<file path="src/rtl/pipeline_hazard_ctrl.sv">
// Pipeline sequencing controller: per-latch enable/flush and PC enable from cache hits,
// load-use hazards, taken redirects and halt, with a data-memory wait FSM and stall counter.
module pipeline_hazard_ctrl #(
  parameter int REG_W = 5,
  parameter int CNT_W = 32
) (
  input  logic             clk_i,
  input  logic             rst_i,
  input  logic             ihit_i,
  input  logic             dhit_i,
  input  logic             mem_dreq_i,
  input  logic             mem_br_taken_i,
  input  logic             mem_jump_i,
  input  logic             mem_halt_i,
  input  logic             ex_dren_i,
  input  logic [REG_W-1:0] ex_wsel_i,
  input  logic [REG_W-1:0] de_rs_i,
  input  logic [REG_W-1:0] de_rt_i,
  input  logic             de_uses_rt_i,
  output logic             pc_en_o,
  output logic             fl_en_o,
  output logic             fl_flush_o,
  output logic             dl_en_o,
  output logic             dl_flush_o,
  output logic             el_en_o,
  output logic             el_flush_o,
  output logic             ml_en_o,
  output logic             ml_flush_o,
  output logic             halted_o,
  output logic [CNT_W-1:0] stall_cnt_o
);

  typedef enum logic [1:0] {
    RUN   = 2'd0,
    DWAIT = 2'd1,
    HALT  = 2'd2
  } state_e;

  // Latch index: 0 fetch, 1 decode, 2 execute, 3 memory.
  localparam int NLAT = 4;

  state_e           state_q, state_d;
  logic [CNT_W-1:0] stall_cnt_q, stall_cnt_d;

  logic             load_use;
  logic             redirect;
  logic             run_pc_en;
  logic [NLAT-1:0]  run_en;
  logic [NLAT-1:0]  run_flush;
  logic             pc_en;
  logic [NLAT-1:0]  lat_en;
  logic [NLAT-1:0]  lat_flush;
  logic             stall_inc;

  // A load writing $0 never produces a value the decode stage could be waiting on.
  assign load_use = ex_dren_i && (ex_wsel_i != '0) &&
                    ((ex_wsel_i == de_rs_i) || (de_uses_rt_i && (ex_wsel_i == de_rt_i)));
  assign redirect = mem_br_taken_i || mem_jump_i;

  // Redirect, load-use, ifetch miss and normal advance; shared by RUN and the DWAIT exit cycle.
  always_comb begin
    run_pc_en = 1'b0;
    run_en    = '0;
    run_flush = '0;
    if (redirect) begin
      run_pc_en = 1'b1;
      run_flush = 4'b0111;
      run_en    = 4'b1000;
    end else if (load_use) begin
      run_flush = 4'b0010;
      run_en    = 4'b1100;
    end else if (!ihit_i) begin
      run_flush = 4'b0001;
      run_en    = 4'b1110;
    end else begin
      run_pc_en = 1'b1;
      run_en    = 4'b1111;
    end
  end

  always_comb begin
    state_d   = state_q;
    pc_en     = 1'b0;
    lat_en    = '0;
    lat_flush = '0;
    case (state_q)
      RUN: begin
        if (mem_halt_i) begin
          state_d = HALT;
        end else if (redirect) begin
          pc_en     = run_pc_en;
          lat_en    = run_en;
          lat_flush = run_flush;
        end else if (mem_dreq_i && !dhit_i) begin
          state_d = DWAIT;
        end else begin
          pc_en     = run_pc_en;
          lat_en    = run_en;
          lat_flush = run_flush;
        end
      end
      DWAIT: begin
        if (dhit_i) begin
          state_d   = RUN;
          pc_en     = run_pc_en;
          lat_en    = run_en;
          lat_flush = run_flush;
        end
      end
      HALT: begin
        state_d = HALT;
      end
      default: begin
        state_d = RUN;
      end
    endcase
  end

  assign stall_inc = !pc_en && (state_q != HALT) && !mem_halt_i;

  always_comb begin
    stall_cnt_d = stall_cnt_q;
    if (stall_inc && (stall_cnt_q != {CNT_W{1'b1}})) begin
      stall_cnt_d = stall_cnt_q + 1'b1;
    end
  end

  always_ff @(posedge clk_i or posedge rst_i) begin
    if (rst_i) begin
      state_q     <= RUN;
      stall_cnt_q <= '0;
    end else begin
      state_q     <= state_d;
      stall_cnt_q <= stall_cnt_d;
    end
  end

  // Reset forces every control low even though the state already reads RUN.
  logic [NLAT-1:0] en_out;
  logic [NLAT-1:0] flush_out;

  generate
    for (genvar gi = 0; gi < NLAT; gi++) begin : g_lat
      assign en_out[gi]    = lat_en[gi] && !rst_i;
      assign flush_out[gi] = lat_flush[gi] && !rst_i;
    end
  endgenerate

  assign pc_en_o     = pc_en && !rst_i;
  assign fl_en_o     = en_out[0];
  assign fl_flush_o  = flush_out[0];
  assign dl_en_o     = en_out[1];
  assign dl_flush_o  = flush_out[1];
  assign el_en_o     = en_out[2];
  assign el_flush_o  = flush_out[2];
  assign ml_en_o     = en_out[3];
  assign ml_flush_o  = flush_out[3];
  assign halted_o    = (state_q == HALT);
  assign stall_cnt_o = stall_cnt_q;

endmodule

</file>
<file path="config.mk">
export PLATFORM = ihp-sg13g2
export DESIGN_NAME = pipeline_hazard_ctrl
export DESIGN_NICKNAME = d
export VERILOG_FILES = /design/src/rtl/pipeline_hazard_ctrl.sv
export SDC_FILE = /design/constraint.sdc
export NUM_CORES = 1
export LEC_CHECK = 0
export BUFFER_PORTS_ARGS = -buffer_cell sg13g2_buf_2
export CAP_MARGIN = 20
export CORE_ASPECT_RATIO = 0.75
export CORE_MARGIN = 20
export CORE_UTILIZATION = 40
export DETAILED_ROUTE_END_ITERATION = 16
export PLACE_DENSITY = 0.65
export RECOVER_POWER = 100
export SKIP_CTS_REPAIR_TIMING = 1
export SYNTH_ARGS = -nofsm -noshare
export SYNTH_HDL_FRONTEND = slang
export SYNTH_SLANG_ARGS = --single-unit
export TNS_END_PERCENT = 50
</file>
<file path="constraint.sdc">
create_clock -name clk_i -period 1.7 [get_ports clk_i]
set_input_delay 0.255 -clock clk_i [delete_from_list [all_inputs] [get_ports clk_i]]
set_output_delay 0.255 -clock clk_i [all_outputs]
set_load 0.005 [all_outputs]
</file>
<file path="ihp-sg13g2_excerpts/config.mk">
# From ihp-sg13g2/config.mk (excerpt)
# The design's config.mk overrides what is set with ?=.
export DONT_USE_CELLS += \
sg13g2_lgcp_1 \
sg13g2_sighold \
sg13g2_slgcp_1 \
sg13g2_dfrbp_2
export IO_PLACER_V ?= Metal2
export IO_PLACER_H ?= Metal3
export MIN_ROUTING_LAYER    ?= Metal2
export MAX_ROUTING_LAYER    ?= Metal5
</file>
<file path="ihp-sg13g2_excerpts/tech.lef">
# From ihp-sg13g2/lef/sg13g2_tech.lef (excerpt)
LAYER Metal1
  TYPE ROUTING ;
  DIRECTION HORIZONTAL ;
  PITCH 0.42 ;
  WIDTH 0.16 ;
END Metal1
LAYER Metal2
  TYPE ROUTING ;
  DIRECTION VERTICAL ;
  PITCH 0.48 ;
  WIDTH 0.20 ;
END Metal2
LAYER Metal3
  TYPE ROUTING ;
  DIRECTION HORIZONTAL ;
  PITCH 0.42 ;
  WIDTH 0.20 ;
END Metal3
LAYER Metal4
  TYPE ROUTING ;
  DIRECTION VERTICAL ;
  PITCH 0.48 ;
  WIDTH 0.20 ;
END Metal4
LAYER Metal5
  TYPE ROUTING ;
  DIRECTION HORIZONTAL ;
  PITCH 0.42 ;
  WIDTH 0.20 ;
END Metal5
# From ihp-sg13g2/lef/sg13g2_stdcell.lef (excerpt)
SITE CoreSite
  CLASS CORE ;
  SIZE 0.48 BY 3.78 ;
END CoreSite
</file>
<file path="ihp-sg13g2_excerpts/setRC.tcl">
# From ihp-sg13g2/setRC.tcl (excerpt)
# kohm/um and pF/um, for estimates until the routed wires are extracted.
set_layer_rc -layer Metal2 -resistance 2.53519E-03 -capacitance 1.69121E-04
set_layer_rc -layer Metal3 -resistance 1.54329E-03 -capacitance 1.82832E-04
set_layer_rc -layer Metal4 -resistance 6.31424E-04 -capacitance 1.66454E-04
set_layer_rc -layer Metal5 -resistance 6.84051E-04 -capacitance 8.57431E-05
set_wire_rc -signal -resistance 2.07259E-03 -capacitance 1.73072E-04
set_wire_rc -clock -resistance 2.48603E-03 -capacitance 1.44812E-04
</file>
<file path="ihp-sg13g2_excerpts/cells.lib">
/* Parts of the Liberty data used for synthesis and timing (excerpt, values as in the source). It
   holds, for a selection of cell families, the type with the most total area after synthesis (run
   1). It also covers part of the worst setup path after synthesis (run 1). Some of that path's arcs
   have their delay table, with only the index points near the path's slews and loads. Further
   tables are examples, with their first few index points only. Everything else is left out. */
/* ihp-sg13g2/lib/sg13g2_stdcell_typ_1p20V_25C.lib */
library (sg13g2_stdcell_typ_1p20V_25C) {
  delay_model : table_lookup;
  capacitive_load_unit (1,pf);
  leakage_power_unit : "1pW";
  time_unit : "1ns";
  voltage_unit : "1V";
  nom_temperature : 25;
  nom_voltage : 1.2;
  operating_conditions (sg13g2_stdcell_typ_1p20V_25C) {
    process : 1;
    temperature : 25;
    voltage : 1.2;
  }
  power_lut_template (POWER_7x7ds1) {
    variable_1 : input_transition_time;
    variable_2 : total_output_net_capacitance;
  }
  lu_table_template (TIMING_DELAY_7x7ds1) {
    variable_1 : input_net_transition;
    variable_2 : total_output_net_capacitance;
  }
  power_lut_template (passive_POWER_7x1ds1) {
    variable_1 : input_transition_time;
  }
  cell (sg13g2_and2_1) {
    area : 9.072;
    cell_leakage_power : 137.61;
    pin (X) {
      direction : "output";
      function : "(A*B)";
      timing () {
        related_pin : "A";
        timing_sense : positive_unate;
        timing_type : combinational;
        cell_rise (TIMING_DELAY_7x7ds1) {
          index_1 ("0.6408, 1.263");
          index_2 ("0.001, 0.0234");
          values ( \
            "0.189275, 0.270038", \
            "0.24278, 0.336912" \
          );
        }
      }
    }
    pin (A) {
      direction : "input";
      capacitance : 0.00254256;
    }
    pin (B) {
      direction : "input";
      capacitance : 0.00253612;
    }
  }
  cell (sg13g2_dfrbpq_1) {
    area : 48.9888;
    cell_leakage_power : 510.516;
    pin (Q) {
      direction : "output";
      function : "IQ";
    }
    pin (CLK) {
      direction : "input";
      capacitance : 0.00276968;
      internal_power () {
        rise_power (passive_POWER_7x1ds1) {
          index_1 ("0.0186, 0.0966");
          values ( \
            "0.0110468, 0.0106605" \
          );
        }
      }
    }
    pin (D) {
      direction : "input";
      capacitance : 0.00141962;
    }
    pin (RESET_B) {
      direction : "input";
      capacitance : 0.00508666;
    }
    ff (IQ,IQN) {
      clear : "RESET_B'";
      clocked_on : "CLK";
      next_state : "D";
    }
  }
  cell (sg13g2_inv_1) {
    area : 5.4432;
    pin (Y) {
      direction : "output";
      function : "!(A)";
      timing () {
        related_pin : "A";
        timing_sense : negative_unate;
        timing_type : combinational;
        cell_rise (TIMING_DELAY_7x7ds1) {
          index_1 ("0.0186, 0.0966, 0.174");
          index_2 ("0.108, 0.18, 0.3");
          values ( \
            "0.318905, 0.518173, 0.849492", \
            "0.363448, 0.563548, 0.894211", \
            "0.405855, 0.604919, 0.93662" \
          );
        }
      }
    }
    pin (A) {
      direction : "input";
      capacitance : 0.00286745;
    }
  }
  cell (sg13g2_nand2_1) {
    area : 7.2576;
    cell_leakage_power : 81.2456;
    pin (Y) {
      direction : "output";
      function : "!(A*B)";
    }
    pin (A) {
      direction : "input";
      capacitance : 0.00288593;
    }
    pin (B) {
      direction : "input";
      capacitance : 0.00297812;
    }
  }
  cell (sg13g2_nor2b_1) {
    area : 9.072;
    pin (Y) {
      direction : "output";
      function : "!(A+!B_N)";
      timing () {
        related_pin : "B_N";
        timing_sense : positive_unate;
        timing_type : combinational;
        cell_rise (TIMING_DELAY_7x7ds1) {
          index_1 ("0.0186, 0.0966");
          index_2 ("0.001, 0.0234, 0.039");
          values ( \
            "0.0718906, 0.203199, 0.292994", \
            "0.105429, 0.236985, 0.327056" \
          );
        }
      }
    }
    pin (A) {
      direction : "input";
      capacitance : 0.00292348;
    }
    pin (B_N) {
      direction : "input";
      capacitance : 0.00226593;
    }
  }
  cell (sg13g2_or2_1) {
    area : 9.072;
    pin (X) {
      direction : "output";
      function : "(A+B)";
      timing () {
        related_pin : "B";
        timing_sense : positive_unate;
        timing_type : combinational;
        cell_rise (TIMING_DELAY_7x7ds1) {
          index_1 ("0.0186, 0.0966");
          index_2 ("0.001, 0.0234");
          values ( \
            "0.0521907, 0.117816", \
            "0.0863646, 0.152687" \
          );
        }
      }
    }
    pin (A) {
      direction : "input";
      capacitance : 0.00246875;
    }
    pin (B) {
      direction : "input";
      capacitance : 0.00229712;
    }
  }
  cell (sg13g2_xnor2_1) {
    area : 14.5152;
    cell_leakage_power : 194.767;
    pin (Y) {
      direction : "output";
      function : "!(A^B)";
      internal_power () {
        related_pin : "B";
        rise_power (POWER_7x7ds1) {
          index_1 ("0.0186, 0.0966, 0.174");
          index_2 ("0.001, 0.0234, 0.039");
          values ( \
            "0.00795466, 0.0079216, 0.00774113", \
            "0.00761747, 0.00777512, 0.00773681", \
            "0.00762305, 0.00778906, 0.00773407" \
          );
        }
      }
    }
    pin (A) {
      direction : "input";
      capacitance : 0.00562179;
    }
    pin (B) {
      direction : "input";
      capacitance : 0.00508831;
    }
  }
}
</file>
=== Word level (Yosys, flattened, before mapping) ===
Index checks and enable logic that the tools add are counted.
W data, S select, Z words.

* Add/subtract/negate cells: 1
* Equality and inequality tests: 9
* Muxes and demuxes: 29
* Reduce and logical (&&, ||, !) cells: 25

{| class="wikitable"
|+ Operators with widths
! kind !! number
|-
| $add A32 B1 Y32 const B || 1
|-
| $mux W4 || 8
|-
| $ne A32 B32 Y1 const B || 1
|-
| $logic_and A1 B1 Y1 || 16
|-
| $pmux W4 S2 || 2
|-
| $mux W2 || 6
|-
| $eq A5 B5 Y1 || 2
|-
| $mux W1 || 9
|-
| $mux W3 || 2
|-
| $ne A3 B3 Y1 const B || 2
|-
| $pmux W2 S3 || 1
|-
| $reduce_bool A5 Y1 || 1
|-
| $logic_not A1 Y1 || 4
|-
| $ne A2 B2 Y1 const B || 2
|-
| $reduce_and A3 Y1 || 1
|-
| $eq A2 B1 Y1 const B || 1
|-
| $eq A2 B2 Y1 const B || 1
|-
| $logic_not A2 Y1 || 1
|-
| $logic_or A1 B1 Y1 || 2
|-
| $pmux W1 S2 || 1
|}

* Bits in registers: 34

=== Longest topological paths before layout ===
Gate-level depths: netlist (run 1).

* Depth after elaboration: 14
* Gate-level depth with buffers: 8
* Mapped depth without buffers: 7

=== Worst setup path after synthesis (run 1) ===
No wires, ideal clock.

* Path type: input -> output
* Start point: in rst_i
* End point: out pc_en_o
* Arrival time: 1203 ps
* Required time: 1445 ps
* Path slack: 242 ps
* Cell stages on the path: 4
* Path buffers: 0
* Path through: inv_1 > and2_1 > nor2b_1 > or2_1

* Word-level cells in the longest chain between the ends: 2

{| class="wikitable"
|+ RTL lines
! what !! RTL line !! source
|-
| start: declaration || 8 || <nowiki>input logic rst_i,</nowiki>
|-
| $logic_not A1 Y1 || 149 || <nowiki>assign pc_en_o = pc_en && !rst_i;</nowiki>
|-
| $logic_and A1 B1 Y1 || 149 ||
|-
| end: declaration || 20 || <nowiki>output logic pc_en_o,</nowiki>
|}

No other way between the ends.

=== Worst setup path in the final report (run 1) ===
* Start point: reg stall_cnt_q[2] (netlist: stall_cnt_o[2])
* End point: reg stall_cnt_q[25] (netlist: stall_cnt_o[25])

* Word-level cells in the longest chain between the ends: 2

{| class="wikitable"
|+ RTL lines
! what !! RTL line !! source
|-
| start: declaration || 43 || <nowiki>logic [CNT_W-1:0] stall_cnt_q, stall_cnt_d;</nowiki>
|-
| start signal: assignment || 134 || <nowiki>stall_cnt_q <= stall_cnt_d;</nowiki>
|-
| parallel branches: the longest is 2 deep, another holds $add A32 B1 Y32 || n/a ||
|}

Several ways; the timed one is not identified.
A chain may end at the register's enable or synchronous reset.

=== Use of the excerpt's cells after synthesis (run 1) ===
{| class="wikitable"
|+ Instances and area
! cell type !! number !! total area (um^2)
|-
| dfrbpq_1 || 34 || 1665.6
|-
| xnor2_1 || 24 || 348.4
|-
| nand2_1 || 18 || 130.6
|-
| and2_1 || 10 || 90.7
|-
| inv_1 || 10 || 54.4
|-
| nor2b_1 || 4 || 36.3
|-
| or2_1 || 4 || 36.3
|-
| types not in the excerpt (20) || 86 || 977.9
|-
| all cells || 190 || 3340.2
|}

=== Slew, load and delay along the worst setup path after synthesis (run 1) ===
No wires, ideal clock.

* Path type: input -> output
* Arrival at the input port: 0.2550 ns

{| class="wikitable"
|+ Arcs
! cell type !! arc !! transitions !! input slew (ns) !! load (pF) !! cell delay (ns)
|-
| inv_1 || A -> Y || fall -> rise || 0.0000 || 0.1784 || 0.5028
|-
| and2_1 || A -> X || rise -> rise || 0.7229 || 0.0082 || 0.2228
|-
| nor2b_1 || B_N -> Y || rise -> rise || 0.0656 || 0.0074 || 0.1294
|-
| or2_1 || B -> X || rise -> rise || 0.0852 || 0.0050 || 0.0932
|}

* Arrival time: 1.2033 ns
* Required time: 1.4450 ns
* Path slack: 0.2417 ns

==> impl_metrics.tcl, run 1 <==
set metrics [dict create \
    status "completed" \
    p_clk_frac 0.262 \
    cts.path.max_buffers 2 \
    drtIter0Drc 35 \
    p_comb_frac 0.038 \
    fanout_violations 0 \
    dr_wl_metal4_um 86 \
    start_util 0.4203 \
    syn_area_per_cell_sq_um 17.58 \
    num_tap_cells 0 \
    grt_usage 0.05430 \
    nNetsFinal 301 \
    portBuffers 65 \
    fmax_mhz 635.8 \
    die_area_sq_mm 0.01734 \
    crit_start "stall_cnt_o[2]" \
    worstSetupPathType "flip-flop to flip-flop" \
    metal2_length_um 3741 \
    fin_util 0.5158 \
    setup.worst_path.end_class "flip-flop" \
    p_leak_nw 252.7 \
    vias 1551 \
    syn_area_sq_mm 0.003340 \
    max_cap_violations 0 \
    hpwlAfterDp_um 5425 \
    cts_made_buffers 9 \
    n_antenna_cell 0 \
    p_seq_frac 0.699 \
    grt_pass1_wl_um 10400 \
    timing.max_slew.rel_slack 0.8568 \
    hold_class "input pin to flip-flop" \
    ir_drop_uv 5016 \
    finalSetupViolCount 0 \
    switchingPower_uw 227.3 \
    swShare 0.1486 \
    r2r.worst_path.cells 6 \
    worstMarginPinSlew_ns 0.3590 \
    synthDistinctLibCells 27 \
    rows 20 \
    ys_ff_latch 34 \
    wl_metal3_um 2813 \
    avgRoutedWirePerCell_um 23.72 \
    whs_ns 0.1840 \
    drv_slew 0 \
    critPathMaxFanout 5 \
    grt_max_degree 9 \
    antenna_found_initial 0 \
    hp-start "dhit_i" \
    required_ns 1.80 \
    via_per_inst 5.539 \
    first_pass_iters 4 \
    cts.clk_slew.worst_paths_ns 0.04 \
    cts_sinks 34 \
    r2r_setup_slack_ns 0.13 \
    clk_latency_ns 0.22 \
    cts_root_buf "buf_4" \
    drive_gt1_frac 0.1607 \
    synth_fp_nets 215 \
    drcViolationCount 0 \
    final_hold_viol_count 0 \
    whs_path_depth 2 \
    regArea_sq_mm 0.001666 \
    die_h_um 119.1 \
    gp_congestion 0.4840 \
    finalClockSkew_ns 0.004701 \
    postRouteAntennaNets 0 \
    htreeDepth 3 \
    synthTopCellsByCount "dfrbpq_1 (34), xnor2_1 (24), nand2_1 (18), xor2_1 (15)" \
    die_w_um 145.5 \
    period_needed_ns 1.573 \
    gr-total-overflow 0 \
    max_stage_delay_ns 0.28 \
    pin_count 67 \
    cts_tree "done" \
    worstReg2RegEnd "stall_cnt_o[25]" \
    yosysTopAreaCellShare 0.4987 \
    multiInputGateArea_sq_mm 0.001598 \
    worstReg2RegStart "stall_cnt_o[2]" \
    yosysWarnings 1 \
    grt_pass1_vias 1641 \
    ys_dominant_reg_cell "dfrbpq_1" \
    slowest_stage "nor4_2" \
    synth.most_common_cell "dfrbpq_1" \
    powerDensity_mw_per_mm2 373.2 \
    post-route-period-util 0.9252 \
    core-area_sq_mm 0.007947 \
    synth_area_leaders "dfrbpq_1 (50%), xnor2_1 (10%), xor2_1 (6.5%), nand2_1 (3.9%), nand3_1 (3.3%)" \
    hold_end "state_q[0]" \
    routed_wl_um 6641 \
    crit_chain "and4_2, and4_2, nand4_1, nor4_2, nand4_1, xnor2_1" \
    fillers 488 \
    start_kind "flip-flop" \
    area_growth_pct 22.71 \
    arrival_ns 1.68 \
    synth_cells 190 \
    p_int_mw 1.302 \
    synth-seq-area-share 0.4987 \
    synth_top_area_cell "dfrbpq_1" \
]
[cell type report]
type,instances,area share
Clock buffer,9,0.03187
Timing Repair Buffer,77,0.1487
Tie cell,1,0.001771
Inverter,10,0.01328
Clock inverter,6,0.007968
Sequential cell,34,0.4064
Multi-Input combinational cell,143,0.3900
[power by group through the flow]
stage          Sequential (mW)  Combinational [mW]  Clock [mW]
2_1_floorplan             1.08              0.0266           0
3_3_place_gp              1.08              0.0591           0
3_5_place_dp              1.08              0.0593           0
4_1_cts                   1.07              0.0595       0.414
5_1_grt                   1.07              0.0665       0.449
6_report                  1.07              0.0589       0.401
[flip-flops by register name, indices dropped and copies added (netlist names)]
signal       cells
stall_cnt_o     32
state_q          2
[worst max-delay path: cells and delay by family, from the launching register on]
family,cells,cell delay [ns]
simple gates,5,1.13
flops,1,0.22
xor+xnor,1,0.11
[worst max path at each step]
stage | cells past startpoint | end
3_3_place_gp | 9 | stall_cnt_o[5]
2_1_floorplan | 4 | pc_en_o
4_1_cts | 6 | stall_cnt_o[25]
5_1_grt | 6 | stall_cnt_o[25]
6_report | 6 | stall_cnt_o[25]
3_5_place_dp | 9 | stall_cnt_o[5]
[stage by stage]
stage	setup TNS, ns	setup slack, ns	instances	instance area [sq um]	total power [mW]
5_1_grt	-0.005743	-0.005743	280	4099	1.583
6_report	0	0.1272	280	4099	1.530
2_1_floorplan	0	0.2417	190	3340	1.109
3_3_place_gp	0	0.1276	264	3997	1.141
4_1_cts	0	0.1142	279	4160	1.543
3_5_place_dp	0	0.1004	264	3997	1.141
[per-layer routing]
layer	GRT usage	part of all wire	up-vias
Metal3	0.08537	0.42	16
Metal4	0	0.013	0
Metal1	-	-	841
Metal2	0.1393	0.56	694
Metal5	0	0	-
[cells by family after synthesis]
kind of cell | synth area share
AND/OR/NAND/NOR | 0.2754
multiplexers | 0.01086
buffers and inverters | 0.02064
AO/OA/AOI/OAI | 0.02279
flip-flops | 0.4987
other | 0.002173
XOR/XNOR | 0.1695
[placed cells by master, fill, tap and decap left out, drive strengths merged, types with 5 or more instances in the layout]
| master | netlist | layout |
|---|---|---|
| xnor2 | 24 | 24 |
| nand4 | 8 | 8 |
| dfrbpq | 34 | 34 |
| nor3 | 8 | 8 |
| nor4 | 5 | 5 |
| xor2 | 15 | 15 |
| inv | 10 | 16 |
| or2 | 5 | 5 |
| nor2 | 12 | 12 |
| and2 | 10 | 10 |
| nand2 | 18 | 18 |
| buf | 2 | 86 |
| nand3 | 12 | 12 |
No activity file was read; power rests on OpenSTA's default activity.
==> inputs of run 2 (changes only) <==
--- a/config.mk
+++ b/config.mk
@@ -7,11 +7,13 @@
 export LEC_CHECK = 0
 export BUFFER_PORTS_ARGS = -buffer_cell sg13g2_buf_2
 export CAP_MARGIN = 20
+export CELL_PAD_IN_SITES_DETAIL_PLACEMENT = 0
+export CELL_PAD_IN_SITES_GLOBAL_PLACEMENT = 2
 export CORE_ASPECT_RATIO = 0.75
 export CORE_MARGIN = 20
-export CORE_UTILIZATION = 40
+export CORE_UTILIZATION = 33
 export DETAILED_ROUTE_END_ITERATION = 16
-export PLACE_DENSITY = 0.65
+export PLACE_DENSITY = 0.81
 export RECOVER_POWER = 100
 export SKIP_CTS_REPAIR_TIMING = 1
 export SYNTH_ARGS = -nofsm -noshare
==> run 2 against run 1 <==
  * Combinational power is 0.7% lower
  * Non-clock buffer count is 2 higher
  * Via count is 2.1% lower
  * Flip-flop and latch count stayed put
  * Die area is 15% higher
  * Clock skew is 0.0022 ns higher
  * Total power hardly changed
  * Sequential power hardly changed
  * Design area is 0.40% higher
==> impl_metrics.tcl, run 2 (same netlist as run 1, synthesis figures left out) <==
set metrics [dict create \
    ir_drop_uv 7447 \
    first_pass_iters 4 \
    largest_reg_flops 32 \
    die_area_sq_mm 0.01985 \
    area_growth_pct 23.19 \
    die_w_um 156.2 \
    core-area_sq_mm 0.009620 \
    globalRoute.busiestLayer "Metal2" \
    rows 22 \
    final_cell_mix "buf_1 (50), dfrbpq_1 (34), buf_2 (28)" \
    start_kind "flip-flop" \
    finalSetupViolCount 0 \
    use_metal3 0.07879 \
    dp.cells 264 \
    cts_tree "done" \
    start_util 0.3472 \
    num_tap_cells 0 \
    cp.depth 8 \
    timing.max_slew.rel_slack 0.9138 \
    drive_gt1_frac 0.1525 \
    gr-total-overflow 0 \
    grt_max_degree 9 \
    worstReg2RegStart "stall_cnt_o[1]" \
    critPathMaxFanout 5 \
    max_cap_violations 0 \
    fanout_violations 0 \
    grt_pass1_wl_um 10560 \
    fmax_mhz 640.4 \
    rsz0062_at_grt "false" \
    fin_util 0.4278 \
    cts_root_buf "buf_4" \
    clk_latency_ns 0.23 \
    max_stage_delay_ns 0.24 \
    cts.clk_slew.worst_paths_ns 0.04 \
    setup_slack_ns 0.1384 \
    finalClockSkew_ns 0.006927 \
    post-route-period-util 0.9186 \
    r2r_setup_slack_ns 0.14 \
    pin_count 67 \
    worstMarginPinSlew_ns 0.2162 \
    powerDensity_mw_per_mm2 371.8 \
    cts_made_buffers 9 \
    cts.path.max_buffers 2 \
    crit_family "simple AND/OR/NAND/NOR gates" \
    r2r.worst_path.cells 8 \
    hold_end "state_q[0]" \
    p_leak_nw 351.9 \
    fillers 642 \
    n_antenna_cell 0 \
    crit_chain "and4_1, and4_1, nand4_1, buf_2, nor3_2, or4_1, nor3_1, xor2_1" \
    antenna_found_initial 0 \
    hold_class "input pin to flip-flop" \
    portBuffers 65 \
    die_h_um 127.1 \
    setup.worst_path.end_class "flip-flop" \
    grt_pass1_vias 1679 \
    status "completed" \
    cts_sinks 34 \
    gp_congestion 0.4904 \
    final_hold_viol_count 0 \
    postRouteAntennaNets 0 \
    routed_wl_um 6781 \
    hp-start "dhit_i" \
    via_per_inst 5.383 \
    period_needed_ns 1.562 \
    drcViolationCount 0 \
    avgRoutedWirePerCell_um 24.05 \
    grt.metal2_usage 0.1203 \
    worstPathBufferInverterCount 1 \
    grt_usage 0.04852 \
    place_ws_ns 0.06557 \
    final_cells 282 \
    slowest_stage "dfrbpq_1" \
    crit_top_cell "and4_1" \
    final_common_cell "buf_1" \
    whs_path_depth 2 \
    vias 1518 \
    grt_util_metal4 0 \
    required_ns 1.80 \
    fin_setup_tns_ns 0 \
    htreeDepth 3 \
    drv_slew 0 \
    worstSetupPathType "flip-flop to flip-flop" \
    drtIter0Drc 29 \
    arrival_ns 1.66 \
    hpwlAfterDp_um 5599 \
    nNetsFinal 303 \
    worstReg2RegEnd "stall_cnt_o[13]" \
]
run 2: routing by layer:
metal	wire, um	vias up
Metal1	-	845
Metal2	3816	669
Metal3	2958	4
Metal4	6	0
Metal5	0	-
run 2: worst reg2reg max path: stages, from the launching register on:
cell,delay [ns]
dfrbpq_1,0.24
and4_1,0.23
and4_1,0.23
nand4_1,0.14
buf_2,0.12
nor3_2,0.12
or4_1,0.20
nor3_1,0.07
xor2_1,0.09
run 2: cell type report:
cell class | instances | area, sq um | share of cell area
clock buffer | 9 | 130.6 | 0.03175
sequential | 34 | 1666 | 0.4048
tie | 1 | 7.258 | 0.001764
timing repair buffer | 79 | 640.5 | 0.1556
clock inverter | 6 | 32.66 | 0.007937
inverter | 10 | 54.43 | 0.01323
multi-input combinational | 143 | 1584 | 0.3849
run 2: report_power, final:
part           switching [mW]  internal [mW]
clock                   0.197          0.204
sequential           0.000401           1.07
combinational          0.0302         0.0283
run 2: metrics by stage:
stage               power (mW)  hold slack [ns]  area, sq um
floorplan                1.109           0.2572         3340
global placement         1.141           0.2791         4013
detailed placement       1.142           0.2752         4013
CTS                      1.543           0.1806         4177
global route             1.578           0.1743         4115
finish                   1.530           0.1867         4115
run 2: worst max path at each step:
stage	startpoint	to	slack (ns)
floorplan	rst_i	pc_en_o	0.24
global placement	stall_cnt_o[2]	stall_cnt_o[25]	0.12
detailed placement	stall_cnt_o[1]	stall_cnt_o[25]	0.07
CTS	stall_cnt_o[1]	stall_cnt_o[25]	0.05
global route	stall_cnt_o[1]	stall_cnt_o[13]	0.05
finish	stall_cnt_o[1]	stall_cnt_o[13]	0.14
==> inputs of run 3 (changes only) <==
--- a/config.mk
+++ b/config.mk
@@ -13,6 +13,7 @@
 export CORE_MARGIN = 20
 export CORE_UTILIZATION = 33
 export DETAILED_ROUTE_END_ITERATION = 16
+export MAX_ROUTING_LAYER = Metal4
 export PLACE_DENSITY = 0.81
 export RECOVER_POWER = 100
 export SKIP_CTS_REPAIR_TIMING = 1
==> run 3 against run 2 <==
  * First-iteration DRC count up 34%
  * Global-route usage increased by 1.9 points
  * Non-clock buffer count unchanged
  * Clock skew increased by 0.00070 ns
  * Routed wire length about the same
  * Worst hold slack gained 0.0010 ns
  * Final cell count unchanged
  * Design area about the same
  * Clock-buffer cell count unchanged
  * Critical path type unchanged
  * Critical endpoint unchanged
  * Largest cell class unchanged
  * Highest routed layer unchanged
==> impl_metrics.tcl, run 3 (same netlist as run 1, synthesis figures left out) <==
set metrics [dict create \
    status "completed" \
    start_util 0.3472 \
    post-route-period-util 0.9146 \
    grt_usage 0.06772 \
    worstPathBufferInverterCount 1 \
    area_growth_pct 23.09 \
    avgRoutedWirePerCell_um 24.05 \
    grt_pass1_wl_um 10570 \
    place_ws_ns 0.06557 \
    worstMarginPinSlew_ns 0.2148 \
    drtIter0Drc 39 \
    arrival_ns 1.66 \
    grt_max_degree 9 \
    fin_setup_tns_ns 0 \
    finalSetupViolCount 0 \
    r2r_setup_slack_ns 0.15 \
    gr-total-overflow 0 \
    worstSetupPathType "flip-flop to flip-flop" \
    htreeDepth 3 \
    hold_class "input pin to flip-flop" \
    cts_root_buf "buf_4" \
    core-area_sq_mm 0.009620 \
    dpl-instance-area_sq_mm 0.004013 \
    via_per_inst 5.362 \
    largest_reg_flops 32 \
    final_area_sq_mm 0.004111 \
    final_common_cell "buf_1" \
    whs_ns 0.1877 \
    dp.cells 264 \
    drive_gt1_frac 0.1454 \
    routed_wl_um 6782 \
    cts_made_buffers 9 \
    cts_tree "done" \
    cts.clk_slew.worst_paths_ns 0.04 \
    p_leak_nw 351.7 \
    crit_family "simple AND/OR/NAND/NOR gates" \
    rows 22 \
    final_hold_viol_count 0 \
    start_kind "flip-flop" \
    drcViolationCount 0 \
    fanout_violations 0 \
    worstReg2RegEnd "stall_cnt_o[13]" \
    powerDensity_mw_per_mm2 372.2 \
    max_stage_delay_ns 0.23 \
    critPathMaxFanout 5 \
    cts.path.max_buffers 2 \
    die_w_um 156.2 \
    crit_top_cell "and4_1" \
    required_ns 1.80 \
    fin_util 0.4274 \
    total_power_mw 1.530 \
    n_antenna_cell 0 \
    fmax_mhz 643.2 \
    finalClockSkew_ns 0.007627 \
    hpwlAfterDp_um 5599 \
    setup_slack_ns 0.1452 \
    timing.max_slew.rel_slack 0.9144 \
    max_cap_violations 0 \
    first_pass_iters 4 \
    pin_count 67 \
    rsz0062_at_grt "false" \
    final_cells 282 \
    final_cell_mix "buf_1 (52), dfrbpq_1 (34), buf_2 (26)" \
    vias 1512 \
    num_tap_cells 0 \
    whs_path_depth 2 \
    antenna_found_initial 0 \
    nNetsFinal 303 \
    portBuffers 65 \
    setup.worst_path.end_class "flip-flop" \
    r2r.worst_path.cells 8 \
    ir_drop_uv 7448 \
    period_needed_ns 1.555 \
    gp_congestion 0.6037 \
    grt_pass1_vias 1689 \
    fillers 643 \
    worstReg2RegStart "stall_cnt_o[1]" \
    cts_sinks 34 \
    drv_slew 0 \
    clk_latency_ns 0.23 \
    die_h_um 127.1 \
    hold_end "state_q[0]" \
    die_area_sq_mm 0.01985 \
    slowest_stage "dfrbpq_1" \
    hp-start "dhit_i" \
    crit_chain "and4_1, and4_1, nand4_1, buf_2, nor3_2, or4_1, nor3_1, xor2_1" \
    postRouteAntennaNets 0 \
]
run 3: changes by cell type in the layout (fill, tap and decap cells not counted):
cell,delta
buf_1,+2
buf_2,-2
run 3: worst max-delay path by stage:
stage / startpoint / end / slack, ns / cells after the start
floorplan: rst_i / pc_en_o / 0.24 / 4
global placement: stall_cnt_o[2] / stall_cnt_o[25] / 0.12 / 6
global route: stall_cnt_o[1] / stall_cnt_o[18] / 0.05 / 9
CTS: stall_cnt_o[1] / stall_cnt_o[25] / 0.05 / 6
detailed placement: stall_cnt_o[1] / stall_cnt_o[25] / 0.07 / 6
finish: stall_cnt_o[1] / stall_cnt_o[13] / 0.15 / 8
run 3: final cells by class:
type | count | area, sq um | share of cell area
Multi-Input combinational cell | 143 | 1584 | 0.3853
Sequential cell | 34 | 1666 | 0.4051
Clock inverter | 6 | 32.66 | 0.007944
Tie cell | 1 | 7.258 | 0.001765
Inverter | 10 | 54.43 | 0.01324
Clock buffer | 9 | 130.6 | 0.03177
Timing Repair Buffer | 79 | 636.9 | 0.1549
run 3: layer usage:
| layer | track usage | routed length (um) | up-vias |
|---|---|---|---|
| Metal1 | - | - | 844 |
| Metal2 | 0.1189 | 3786 | 661 |
| Metal3 | 0.08021 | 2969 | 7 |
| Metal4 | 0 | 26 | 0 |
| Metal5 | - | 0 | - |
run 3: where the power goes:
group / switching (mW) / total (mW) / internal, mW
sequential: 0.000402 / 1.07 / 1.07
combinational: 0.0302 / 0.0585 / 0.0283
clock: 0.198 / 0.402 / 0.204
total: 0.228 / 1.53 / 1.30
